**src/rtl/msi_bus_arbiter.sv**
```systemverilog
// Snoop-bus arbiter for MSI coherent data caches: round-robin grant, one-cycle snoop
// broadcast, optional dirty-holder flush, memory access and completion with timeout.
module msi_bus_arbiter #(
  parameter int unsigned NUM_CORES = 2,
  parameter int unsigned ADDR_W    = 32,
  parameter int unsigned TIMEOUT   = 255
) (
  input  logic                                clk,
  input  logic                                rst,
  input  logic [NUM_CORES-1:0]                req_i,
  input  logic [NUM_CORES-1:0][1:0]           req_type_i,
  input  logic [NUM_CORES-1:0][ADDR_W-1:0]    req_addr_i,
  output logic [NUM_CORES-1:0]                gnt_o,
  output logic                                bus_valid_o,
  output logic [1:0]                          bus_type_o,
  output logic [ADDR_W-1:0]                   bus_addr_o,
  output logic [$clog2(NUM_CORES)-1:0]        bus_src_o,
  input  logic [NUM_CORES-1:0]                snoop_dirty_i,
  input  logic                                flush_done_i,
  output logic                                mem_req_o,
  output logic                                mem_we_o,
  input  logic                                mem_ready_i,
  output logic [NUM_CORES-1:0]                done_o,
  output logic                                err_o,
  output logic [15:0]                         txn_cnt_o
);

  localparam int unsigned SRC_W = $clog2(NUM_CORES);
  localparam int unsigned TW    = (TIMEOUT > 1) ? $clog2(TIMEOUT) : 1;
  localparam logic [TW-1:0] ToLast = TW'(TIMEOUT - 1);
  localparam logic [1:0] TypeUpgr = 2'b10;
  localparam logic [1:0] TypeWb   = 2'b11;

  typedef enum logic [2:0] {StIdle, StSnoop, StFlush, StMem, StDone} state_e;

  state_e               state_q, state_d;
  logic [SRC_W-1:0]     rr_q, owner_q;
  logic [1:0]           type_q;
  logic [ADDR_W-1:0]    addr_q;
  logic [TW-1:0]        to_cnt_q, to_cnt_d;
  logic                 err_q, err_d;
  logic [15:0]          txn_cnt_q;

  logic                 pick_valid;
  logic [SRC_W-1:0]     pick_idx, cand;
  logic [NUM_CORES-1:0] owner_oh;
  logic                 dirty, grant;

  // Search starts one past the last owner so every requester is served in turn.
  always_comb begin
    pick_valid = 1'b0;
    pick_idx   = '0;
    cand       = '0;
    for (int unsigned i = 1; i <= NUM_CORES; i++) begin
      cand = SRC_W'((32'(rr_q) + i) % NUM_CORES);
      if (!pick_valid && req_i[cand]) begin
        pick_valid = 1'b1;
        pick_idx   = cand;
      end
    end
  end

  always_comb begin
    owner_oh          = '0;
    owner_oh[owner_q] = 1'b1;
  end

  assign dirty = |(snoop_dirty_i & ~owner_oh);
  assign grant = (state_q == StIdle) && pick_valid;

  always_comb begin
    state_d  = state_q;
    to_cnt_d = to_cnt_q;
    err_d    = err_q;
    unique case (state_q)
      StIdle: begin
        err_d = 1'b0;
        if (pick_valid) state_d = StSnoop;
      end
      StSnoop: begin
        to_cnt_d = '0;
        if (dirty && type_q != TypeWb) state_d = StFlush;
        else if (type_q == TypeUpgr)   state_d = StDone;
        else                           state_d = StMem;
      end
      StFlush: begin
        if (flush_done_i) begin
          to_cnt_d = '0;
          state_d  = (type_q == TypeUpgr) ? StDone : StMem;
        end else if (to_cnt_q == ToLast) begin
          err_d   = 1'b1;
          state_d = StDone;
        end else begin
          to_cnt_d = to_cnt_q + 1'b1;
        end
      end
      StMem: begin
        if (mem_ready_i) begin
          state_d = StDone;
        end else if (to_cnt_q == ToLast) begin
          err_d   = 1'b1;
          state_d = StDone;
        end else begin
          to_cnt_d = to_cnt_q + 1'b1;
        end
      end
      StDone:  state_d = StIdle;
      default: state_d = StIdle;
    endcase
  end

  always_ff @(posedge clk or negedge rst) begin
    if (!rst) begin
      state_q   <= StIdle;
      rr_q      <= SRC_W'(NUM_CORES - 1);
      owner_q   <= '0;
      type_q    <= '0;
      addr_q    <= '0;
      to_cnt_q  <= '0;
      err_q     <= 1'b0;
      txn_cnt_q <= '0;
    end else begin
      state_q  <= state_d;
      to_cnt_q <= to_cnt_d;
      err_q    <= err_d;
      if (grant) begin
        rr_q    <= pick_idx;
        owner_q <= pick_idx;
        type_q  <= req_type_i[pick_idx];
        addr_q  <= req_addr_i[pick_idx];
      end
      if (state_q == StDone && !err_q && txn_cnt_q != 16'hFFFF) begin
        txn_cnt_q <= txn_cnt_q + 16'd1;
      end
    end
  end

  always_comb begin
    gnt_o       = '0;
    done_o      = '0;
    bus_valid_o = (state_q == StSnoop);
    mem_req_o   = (state_q == StMem);
    mem_we_o    = (state_q == StMem) && (type_q == TypeWb);
    err_o       = (state_q == StDone) && err_q;
    if (state_q == StSnoop || state_q == StFlush || state_q == StMem) gnt_o = owner_oh;
    if (state_q == StDone) done_o = owner_oh;
  end

  assign bus_type_o = type_q;
  assign bus_addr_o = addr_q;
  assign bus_src_o  = owner_q;
  assign txn_cnt_o  = txn_cnt_q;

endmodule

```
**config.mk**
```make
export PLATFORM = ihp-sg13g2
export DESIGN_NAME = msi_bus_arbiter
export DESIGN_NICKNAME = d
export VERILOG_FILES = /design/src/rtl/msi_bus_arbiter.sv
export SDC_FILE = /design/constraint.sdc
export NUM_CORES = 1
export LEC_CHECK = 0
export ABC_AREA = 1
export BUFFER_PORTS_ARGS = -buffer_cell sg13g2_buf_2
export CAP_MARGIN = 30
export CORE_UTILIZATION = 54
export DETAILED_ROUTE_END_ITERATION = 8
export MAX_ROUTING_LAYER = Metal4
export PLACE_DENSITY = 0.89
export SLEW_MARGIN = 20
export SYNTH_ARGS = -nofsm -noshare
export SYNTH_HDL_FRONTEND = slang
export SYNTH_SLANG_ARGS = --single-unit
```
**constraint.sdc**
```tcl
create_clock -name clk -period 4.6 [get_ports clk]
set_input_delay 0.23 -clock clk [delete_from_list [all_inputs] [get_ports clk]]
set_output_delay 0.23 -clock clk [all_outputs]
set_load 0.01 [all_outputs]
```
==> qor.csv, run 1 <==
metric,value,unit
drv_cap,0,
clk_path_buf_depth,2,
hold_path.startpoint,req_addr_i[10],
setup_viol,0,
period_needed,2.315,ns
dr.pass1.iters,4,
finish.utilization,0.7336,
core,10100,sq um
overflow,0,
fin_area,7406,sq um
drv_fanout,1,
dpl_cell_area,7014,sq um
vias,3066,
crit_arrival,2.53,ns
drc,0,
layout-drive-gt1-share,0.3321,
clk_pin_slew,0.03,ns
grt_max_degree,17,
final_max_slew_viol_count,0,
fin_skew,0.002093,ns
outcome,finished with violations,
ys_warn_count,1,
startpoint_type,register,
row_count,26,
die-area,19060,sq um
p_per_area,278.5,nW/um^2
h-tree-depth,4,
syn_nets,445,
timing_worst_setup_path_type,reg -> reg,
n_fill_cell,459,
required,4.81,ns
viasPerCell,5.752,
wire_per_inst,24.81,um
min_path_type,in -> reg,
ys_ff_latch,64,
endpoint_kind,register,
violations,max-fanout violations,
syn_inst,369,
area_growth_syn_to_layout,29.14,%
postCtsSetupBuffers,0,
cp_max_fo,8,
crit_start,txn_cnt_o[1],
route.antenna.remaining_nets,0,
dpl.hpwl,11000,um
routed_wl,13220,um
vdd_ir_drop_max,2.772,mV
clock_sinks,64,
numCtsBuffers,17,
rsz0062_at_grt,false,
fin_ws,2.285,ns
tightest_slew,0.3099,ns
final_cell_mix,"buf_2 (134), inv_1 (69), dfrbpq_1 (64), o21ai_1 (42), a22oi_1 (35)",
clk_latency,0.33,ns
pre_cts_ws,2.346,ns
grt_pass1_vias,3135,
pin_count,135,
antenna_found_initial,0,
gp_congestion,0.7699,
fin_setup_tns,0,ns
die_x,138.1,um
antenna_cells,0,
layout.nets,611,
ys_seq_area_frac,0.5468,
cellLeakagePower,0.2220,uW
drt_first_iter_violations,214,
clockRootBuffer,buf_4,
port_buffers,134,
r2r_start,txn_cnt_o[1],
avgSynthCellArea,15.54,sq um
grt_pass1_wl,20780,um
max_clock_freq,0.4320,GHz
mostFrequentLayoutCell,buf_2,
initial_core_util,0.5681,
cts-hold-fix-buffers,0,
tap_cells,0,
min_period_over_period,0.5032,
slew_headroom,0.8764,
die_h,138.1,um
cts_resized,0,
track_usage,0.1358,
hold_viol,0,
yosysUniqueCellTypes,23,
cts_tree,built,
syn_area,5735,sq um
-- worst max-delay path, stage by stage, from the launching register on --
cell	delay [ns]
dfrbpq_1	0.22
nand2_2	0.10
nor3_2	0.17
nand4_1	0.26
nor3_2	0.19
nand3_1	0.22
nor3_2	0.16
nand3_1	0.29
nand2_2	0.16
buf_1	0.27
nand2_1	0.10
nand2_1	0.04
-- report_power, final --
part,switching [uW],total [uW],internal [uW]
registers,77.4,1100,1020
logic,333,562,229
clock network,144,406,261
-- final cells by class --
class                   instances  area [sq um]  area share
flip-flops and latches         64          3135      0.4233
clock buffers                  17         391.9     0.05292
inverters                      69         375.6     0.05071
multi-input cells             222          2092      0.2825
repair buffers                161          1412      0.1906
-- registers in the layout, indices dropped and copies added, names as in the netlist --
| name | flops |
|---|---|
| to_cnt_q | 8 |
| bus_src_o | 1 |
| bus_type_o | 2 |
| rr_q | 1 |
| bus_addr_o | 32 |
| err_q | 1 |
| txn_cnt_o | 16 |
| state_q | 3 |
-- path summary, 6_finish.rpt --
path | slack [ns] | end | cells past startpoint
worst max-delay path | 2.29 | txn_cnt_o[2] | 11
worst min-delay path | 0.07 | bus_addr_o[10] | 3
worst max register to register | 2.29 | txn_cnt_o[2] | 11
worst min register to register | 0.31 | txn_cnt_o[8] | 2
max in group asynchronous | 3.76 | bus_addr_o[2] | 4
min in group asynchronous | 0.09 | bus_addr_o[15] | 1
-- Yosys cell counts --
cell / number / share of area
a21o_1: 1 / 0.0022
a21oi_1: 9 / 0.014
a22oi_1: 35 / 0.066
and2_1: 1 / 0.0016
buf_1: 11 / 0.014
buf_4: 2 / 0.0051
buf_8: 1 / 0.0041
dfrbpq_1: 64 / 0.55
inv_1: 69 / 0.066
mux2_1: 1 / 0.0032
nand2_1: 27 / 0.034
nand2_2: 22 / 0.042
nand3_1: 25 / 0.040
nand4_1: 1 / 0.0019
nor2_1: 30 / 0.038
nor2_2: 1 / 0.0019
nor2b_1: 6 / 0.0095
nor3_1: 10 / 0.016
nor3_2: 3 / 0.0085
nor4_1: 1 / 0.0019
o21ai_1: 42 / 0.066
xnor2_1: 4 / 0.010
xor2_1: 3 / 0.0076
-- cells by family (layout without fill, tap and decap cells) --
| group | after synthesis | in the layout | share of synthesized area |
|---|---|---|---|
| AND/OR/NAND/NOR | 127 | 127 | 0.1946 |
| AO/OA/AOI/OAI | 87 | 87 | 0.1491 |
| buffers and inverters | 83 | 247 | 0.08860 |
| flip-flops | 64 | 64 | 0.5468 |
| XOR/XNOR | 7 | 7 | 0.01772 |
| multiplexers | 1 | 1 | 0.003164 |
-- metrics by stage --
stage,total power [uW],hold slack [ns],std cells
after floorplan,1397,0.2796,369
after global placement,1630,0.2881,516
after detailed placement,1666,0.3053,516
after CTS,2072,0.05861,533
after global routing,2176,0.04911,533
final,2063,0.06940,533
-- layer usage --
layer	vias up	global-route usage	wire length, um
Metal1	1595	-	-
Metal2	1384	0.2596	7198
Metal3	87	0.1431	5629
Metal4	0	0.002435	396
Metal5	-	-	0
(Power assumes the default switching activity.)
==> inputs of run 2 (changes only) <==
- CORE_UTILIZATION: 54 -> 50
- PLACE_DENSITY: 0.89 -> 0.84
- clock period: 4.6 -> 2.2 ns (I/O delays scaled with it)
==> run 2 against run 1 <==
The run still ends with max-fanout violations unresolved. Register-to-register slack got worse by 2.1 ns. Global-route usage increased by 3.0 points. Final cell count increased by 14%. Non-clock buffer count increased by 73.
==> qor.csv, run 2 (synthesis gave the netlist of run 1 again) <==
metric,value,unit,change
layout-drive-gt1-share,0.3069,,was 0.3321
p_per_area,586.0,nW/um^2,was 278.5 nW/um^2
routed_wl,17550,um,"was 13,220 um"
die_x,142.1,um,was 138.1 um
fin_ws,0.1485,ns,was 2.285 ns
vdd_ir_drop_max,8.404,mV,was 2.772 mV
hold_end,bus_addr_o[12],,was bus_addr_o[10]
dr.pass1.iters,4,,unchanged
track_usage,0.1659,,was 0.1358
r2r_setup_slack,0.15,ns,was 2.29 ns
tap_cells,0,,unchanged
grt_pass1_wl,26220,um,"was 20,780 um"
grt_pass1_vias,3765,,"was 3,135"
row_count,27,,was 26
min_period_over_period,0.9325,,was 0.5032
r2r_start,state_q[0],,was txn_cnt_o[1]
cp_max_fo,8,,unchanged
drv_cap,0,,unchanged
numCtsBuffers,17,,unchanged
period_needed,2.051,ns,was 2.315 ns
h-tree-depth,4,,unchanged
reg2regPathDepth,11,,unchanged
r2r_end,bus_addr_o[20],,was txn_cnt_o[2]
max_clock_freq,0.4875,GHz,was 0.4320 GHz
min_path_cells,3,,unchanged
slew_headroom,0.8826,,was 0.8764
pre_cts_ws,0.2424,ns,was 2.346 ns
die-area,20190,sq um,"was 19,060 sq um"
largest_reg_flops,32,,unchanged
dr_wl_metal4,1811,um,was 396 um
wl_metal3,7330,um,was 5629 um
core,10880,sq um,"was 10,100 sq um"
antenna_found_initial,0,,unchanged
initial_core_util,0.5274,,was 0.5681
port_buffers,134,,unchanged
setup_viol,0,,unchanged
dpl.hpwl,10450,um,"was 11,000 um"
fin_setup_tns,0,ns,unchanged
clk_pin_slew,0.03,ns,about the same
grt_max_degree,17,,unchanged
antenna_cells,0,,unchanged
route.antenna.remaining_nets,0,,unchanged
n_fill_cell,410,,was 459
hold_viol,0,,unchanged
cts_tree,built,,unchanged
drv_fanout,1,,unchanged
wirelength_metal2,8403,um,was 7198 um
clock_sinks,64,,unchanged
crit_arrival,2.26,ns,was 2.53 ns
gp_congestion,0.7500,,was 0.7699
cellLeakagePower,0.2291,uW,was 0.2220 uW
hold_path.startpoint,req_addr_i[44],,was req_addr_i[10]
die_h,142.1,um,was 138.1 um
required,2.41,ns,was 4.81 ns
viasPerCell,6.081,,was 5.752
area_growth_syn_to_layout,49.51,%,was 29.14%
mostFrequentLayoutCell,buf_2,,unchanged
clockRootBuffer,buf_4,,unchanged
clk_latency,0.33,ns,about the same
pin_count,135,,unchanged
startpoint_type,register,,unchanged
outcome,finished with violations,,unchanged
tightest_slew,0.2943,ns,was 0.3099 ns
final_max_slew_viol_count,0,,unchanged
rsz0062_at_grt,false,,unchanged
drt_first_iter_violations,259,,was 214
violations,max-fanout violations,,unchanged
timing_worst_setup_path_type,reg -> reg,,unchanged
wire_per_inst,28.95,um,was 24.81 um
drc,0,,unchanged
fin_skew,0.004205,ns,was 0.002093 ns
clk_path_buf_depth,2,,unchanged
endpoint_kind,register,,unchanged
overflow,0,,unchanged
layout.nets,684,,was 611
final_cell_mix,"buf_2 (140), inv_1 (69), dlygate4sd3_1 (68), dfrbpq_1 (64), o21ai_1 (42)",,"was buf_2 (134), inv_1 (69), dfrbpq_1 (64), o21ai_1 (42), a22oi_1 (35)"
vias,3685,,"was 3,066"
min_path_type,in -> reg,,unchanged
[run 2: how the worst max path moves through the flow]
| stage | startpoint | endpoint | slack, ns | cells after the start |
|---|---|---|---|---|
| after CTS | state_q[0] | bus_addr_o[22] | 0.14 | 11 |
| after floorplan | txn_cnt_o[0] | txn_cnt_o[4] | 0.57 | 12 |
| after detailed placement | txn_cnt_o[0] | txn_cnt_o[10] | 0.24 | 11 |
| after global routing | txn_cnt_o[0] | txn_cnt_o[7] | 0.04 | 11 |
| final | state_q[0] | bus_addr_o[20] | 0.15 | 11 |
| after global placement | txn_cnt_o[0] | txn_cnt_o[10] | 0.38 | 11 |
[run 2: layout make-up]
cell class / count / area [sq um] / share of cell area
flip-flops and latches: 64 / 3135 / 0.3656
inverters: 69 / 375.6 / 0.04380
clock buffers: 17 / 391.9 / 0.04570
multi-input cells: 222 / 2103 / 0.2452
repair buffers: 234 / 2569 / 0.2996
[run 2: per-stage QoR]
| stage | hold slack (ns) | utilization | cells | power (uW) | area, sq um |
|---|---|---|---|---|---|
| final | 0.02938 | 0.7885 | 606 | 5025 | 8575 |
| after global routing | 0.001452 | 0.7885 | 606 | 5253 | 8575 |
| after CTS | 0.003576 | 0.7856 | 604 | 4836 | 8544 |
| after detailed placement | 0.2917 | 0.6475 | 519 | 3487 | 7042 |
| after global placement | 0.2855 | 0.6468 | 518 | 3427 | 7034 |
| after floorplan | 0.2070 | - | 369 | 2920 | 5735 |
[run 2: what timing repair did]
action                                 in CTS  in global routing
endpoints found under the hold margin      38                  0
setup endpoints to repair                   0                 11
resized for setup                           0                  6
hold buffers                               68                  0
setup buffers                               0                  2
[run 2: worst max-delay path, stage by stage, from the launching register on]
cell and delay [ns]:
dfrbpq_1 0.19, inv_1 0.09, nand3_1 0.14, nor2_2 0.10
o21ai_1 0.13, buf_2 0.15, buf_2 0.14, buf_1 0.17
buf_2 0.16, a22oi_1 0.14, o21ai_1 0.11, dlygate4sd3_1 0.42
[run 2: where the power goes]
part,switching (uW),internal [uW]
Sequential,195,2130
Combinational,861,974
Clock,319,546
Total,1370,3650
[run 2: metal layers]
layer   up-vias  global-route usage  share of wire
Metal5        -                   -              0
Metal4        0             0.02446           0.10
Metal3      279              0.1746           0.42
Metal2     1668              0.2960           0.48
Metal1     1738                   -              -
==> inputs of run 3 (changes only) <==
- HOLD_SLACK_MARGIN: not set -> 0.05
- PLACE_DENSITY: 0.84 -> 0.81
==> run 3 against run 2 <==
The flow still finishes with violations (max-fanout violations). Critical path depth up 9. Sequential share of layout area decreased by 0.91 points. Global-route usage shrank 0.55 points. Fmax fell by 3.9%. Non-clock buffer count is 27 higher. Utilization grew 2.0 points. Flip-flop and latch count unchanged. Clock skew fell by 0.00062 ns.
==> qor.csv, run 3 (synthesis gave the netlist of run 1 again) <==
metric,value,unit,change
endpoint_kind,register,,unchanged
final_cell_mix,"buf_2 (137), dlygate4sd3_1 (71), inv_1 (69), dfrbpq_1 (64), buf_1 (52)",,"was buf_2 (140), inv_1 (69), dlygate4sd3_1 (68), dfrbpq_1 (64), o21ai_1 (42)"
n_fill_cell,398,,was 410
cellLeakagePower,0.2162,uW,was 0.2291 uW
slew_headroom,0.8654,,was 0.8826
area_growth_syn_to_layout,53.31,%,was 49.51%
period_needed,2.135,ns,was 2.051 ns
clockPowerShare,0.174,,was 0.172
hold_viol,0,,unchanged
dpl.hpwl,10840,um,"was 10,450 um"
cts_tree,built,,unchanged
p_int,3663,uW,was 3650 uW
grt_pass1_wl,25540,um,"was 26,220 um"
overflow,0,,unchanged
tightest_slew,0.3376,ns,was 0.2943 ns
outcome,finished with violations,,unchanged
min_path_type,in -> reg,,unchanged
startpoint_type,register,,unchanged
h-tree-depth,4,,unchanged
max_clock_freq,0.4684,GHz,was 0.4875 GHz
clk_latency,0.33,ns,about the same
antenna_found_initial,0,,unchanged
combPwrFrac,0.366,,was 0.365
layout-drive-gt1-share,0.2875,,was 0.3069
p_seq_frac,0.460,,was 0.463
p_sw_frac,0.2664,,was 0.2736
gr-usage-metal4,0.01223,,was 0.02446
routed_wl,17210,um,"was 17,550 um"
gp_congestion,0.7369,,was 0.7500
die_h,142.1,um,unchanged
finish.utilization,0.8085,,was 0.7885
initial_core_util,0.5274,,unchanged
violations,max-fanout violations,,unchanged
route.antenna.remaining_nets,0,,unchanged
drv_fanout,1,,unchanged
p_per_area,568.0,nW/um^2,was 586.0 nW/um^2
cp_max_fo,5,,was 8
use_metal2,0.3212,,was 0.2960
pin_count,135,,unchanged
setup_viol,0,,unchanged
fin_skew,0.003580,ns,was 0.004205 ns
row_count,27,,unchanged
clk_path_buf_depth,2,,unchanged
mostFrequentLayoutCell,buf_2,,unchanged
clockRootBuffer,buf_4,,unchanged
antenna_cells,0,,unchanged
min_period_over_period,0.9705,,was 0.9325
vdd_ir_drop_max,9.016,mV,was 8.404 mV
die_x,142.1,um,unchanged
required,2.41,ns,about the same
wire_per_inst,27.19,um,was 28.95 um
numCtsBuffers,17,,unchanged
layout.nets,711,,was 684
grt_busiest_layer,Metal2,,unchanged
die-area,20190,sq um,unchanged
core,10880,sq um,unchanged
globalRoutemetal3Util,0.1507,,was 0.1746
drc,0,,unchanged
fin_ws,0.06488,ns,was 0.1485 ns
clock_sinks,64,,unchanged
drv_cap,0,,unchanged
netSwitchingPower,1331,uW,was 1375 uW
track_usage,0.1604,,was 0.1659
dr.pass1.iters,4,,unchanged
tap_cells,0,,unchanged
drt_first_iter_violations,362,,was 259
viasPerCell,6.009,,was 6.081
crit_arrival,2.35,ns,was 2.26 ns
grt_pass1_vias,3639,,"was 3,765"
port_buffers,134,,unchanged
clk_pin_slew,0.03,ns,about the same
pre_cts_ws,0.1271,ns,was 0.2424 ns
grt_max_degree,17,,unchanged
vias,3804,,"was 3,685"
final_max_slew_viol_count,0,,unchanged
largest_reg_flops,32,,unchanged
holdWs,0.1418,ns,was 0.02938 ns
timing_worst_setup_path_type,reg -> reg,,unchanged
run 3: routing by layer:
| layer | routed length, um | share of wire |
|---|---|---|
| Metal2 | 9200 | 0.53 |
| Metal3 | 6582 | 0.38 |
| Metal4 | 1427 | 0.083 |
| Metal5 | 0 | 0 |
run 3: path summary, 6_finish.rpt:
path                                   from        endpoint  slack (ns)  depth (start not counted)
max in group asynchronous               rst   bus_type_o[1]        1.13                          5
min reg2reg                   txn_cnt_o[15]   txn_cnt_o[15]        0.31                          2
min in group asynchronous               rst  bus_addr_o[22]        0.41                          2
max reg2reg                    txn_cnt_o[1]    txn_cnt_o[7]        0.06                         20
max                            txn_cnt_o[1]    txn_cnt_o[7]        0.06                         20
min                        snoop_dirty_i[0]      state_q[1]        0.14                          4
run 3: repair_timing:
| item | in CTS | in global routing |
|---|---|---|
| resized for setup | 0 | 1 |
| hold endpoints to repair | 38 | 1 |
| endpoints found under the setup margin | 0 | 36 |
| hold buffers | 70 | 1 |
| setup buffers | 0 | 27 |
run 3: worst max-delay path, stage by stage, from the launching register on:
cell      delay, ns
dfrbpq_1       0.23
nand2_2        0.10
nor3_2         0.19
nand4_1        0.23
buf_1          0.13
buf_1          0.08
buf_1          0.07
buf_1          0.07
buf_1          0.07
buf_1          0.07
buf_1          0.06
buf_1          0.07
buf_1          0.07
buf_1          0.06
buf_1          0.07
buf_1          0.07
buf_1          0.07
buf_1          0.07
xnor2_1        0.07
nand3_1        0.11
nand2_2        0.05
run 3: per-stage QoR:
stage / area (sq um) / power, uW / setup TNS (ns) / cells
final: 8793 / 4994 / 0 / 633
after global routing: 8793 / 5238 / -0.06268 / 633
after global placement: 7034 / 3441 / 0 / 518
after floorplan: 5735 / 2920 / 0 / 369
after detailed placement: 7034 / 3479 / 0 / 518
after CTS: 8569 / 4864 / 0 / 605
run 3: layout make-up:
class	count	area, sq um	area share
multi-input combinational	222	2096	0.2383
timing repair buffer	261	2794	0.3178
clock buffer	17	391.9	0.04457
inverter	69	375.6	0.04272
sequential	64	3135	0.3566
run 3: power by group through the flow:
| stage | clock (uW) | combinational [uW] | sequential, uW |
|---|---|---|---|
| CTS | 868 | 1720 | 2280 |
| floorplan | 0 | 594 | 2330 |
| finish | 869 | 1830 | 2300 |
| global placement | 0 | 1160 | 2280 |
| global route | 924 | 1980 | 2330 |
| detailed placement | 0 | 1190 | 2290 |
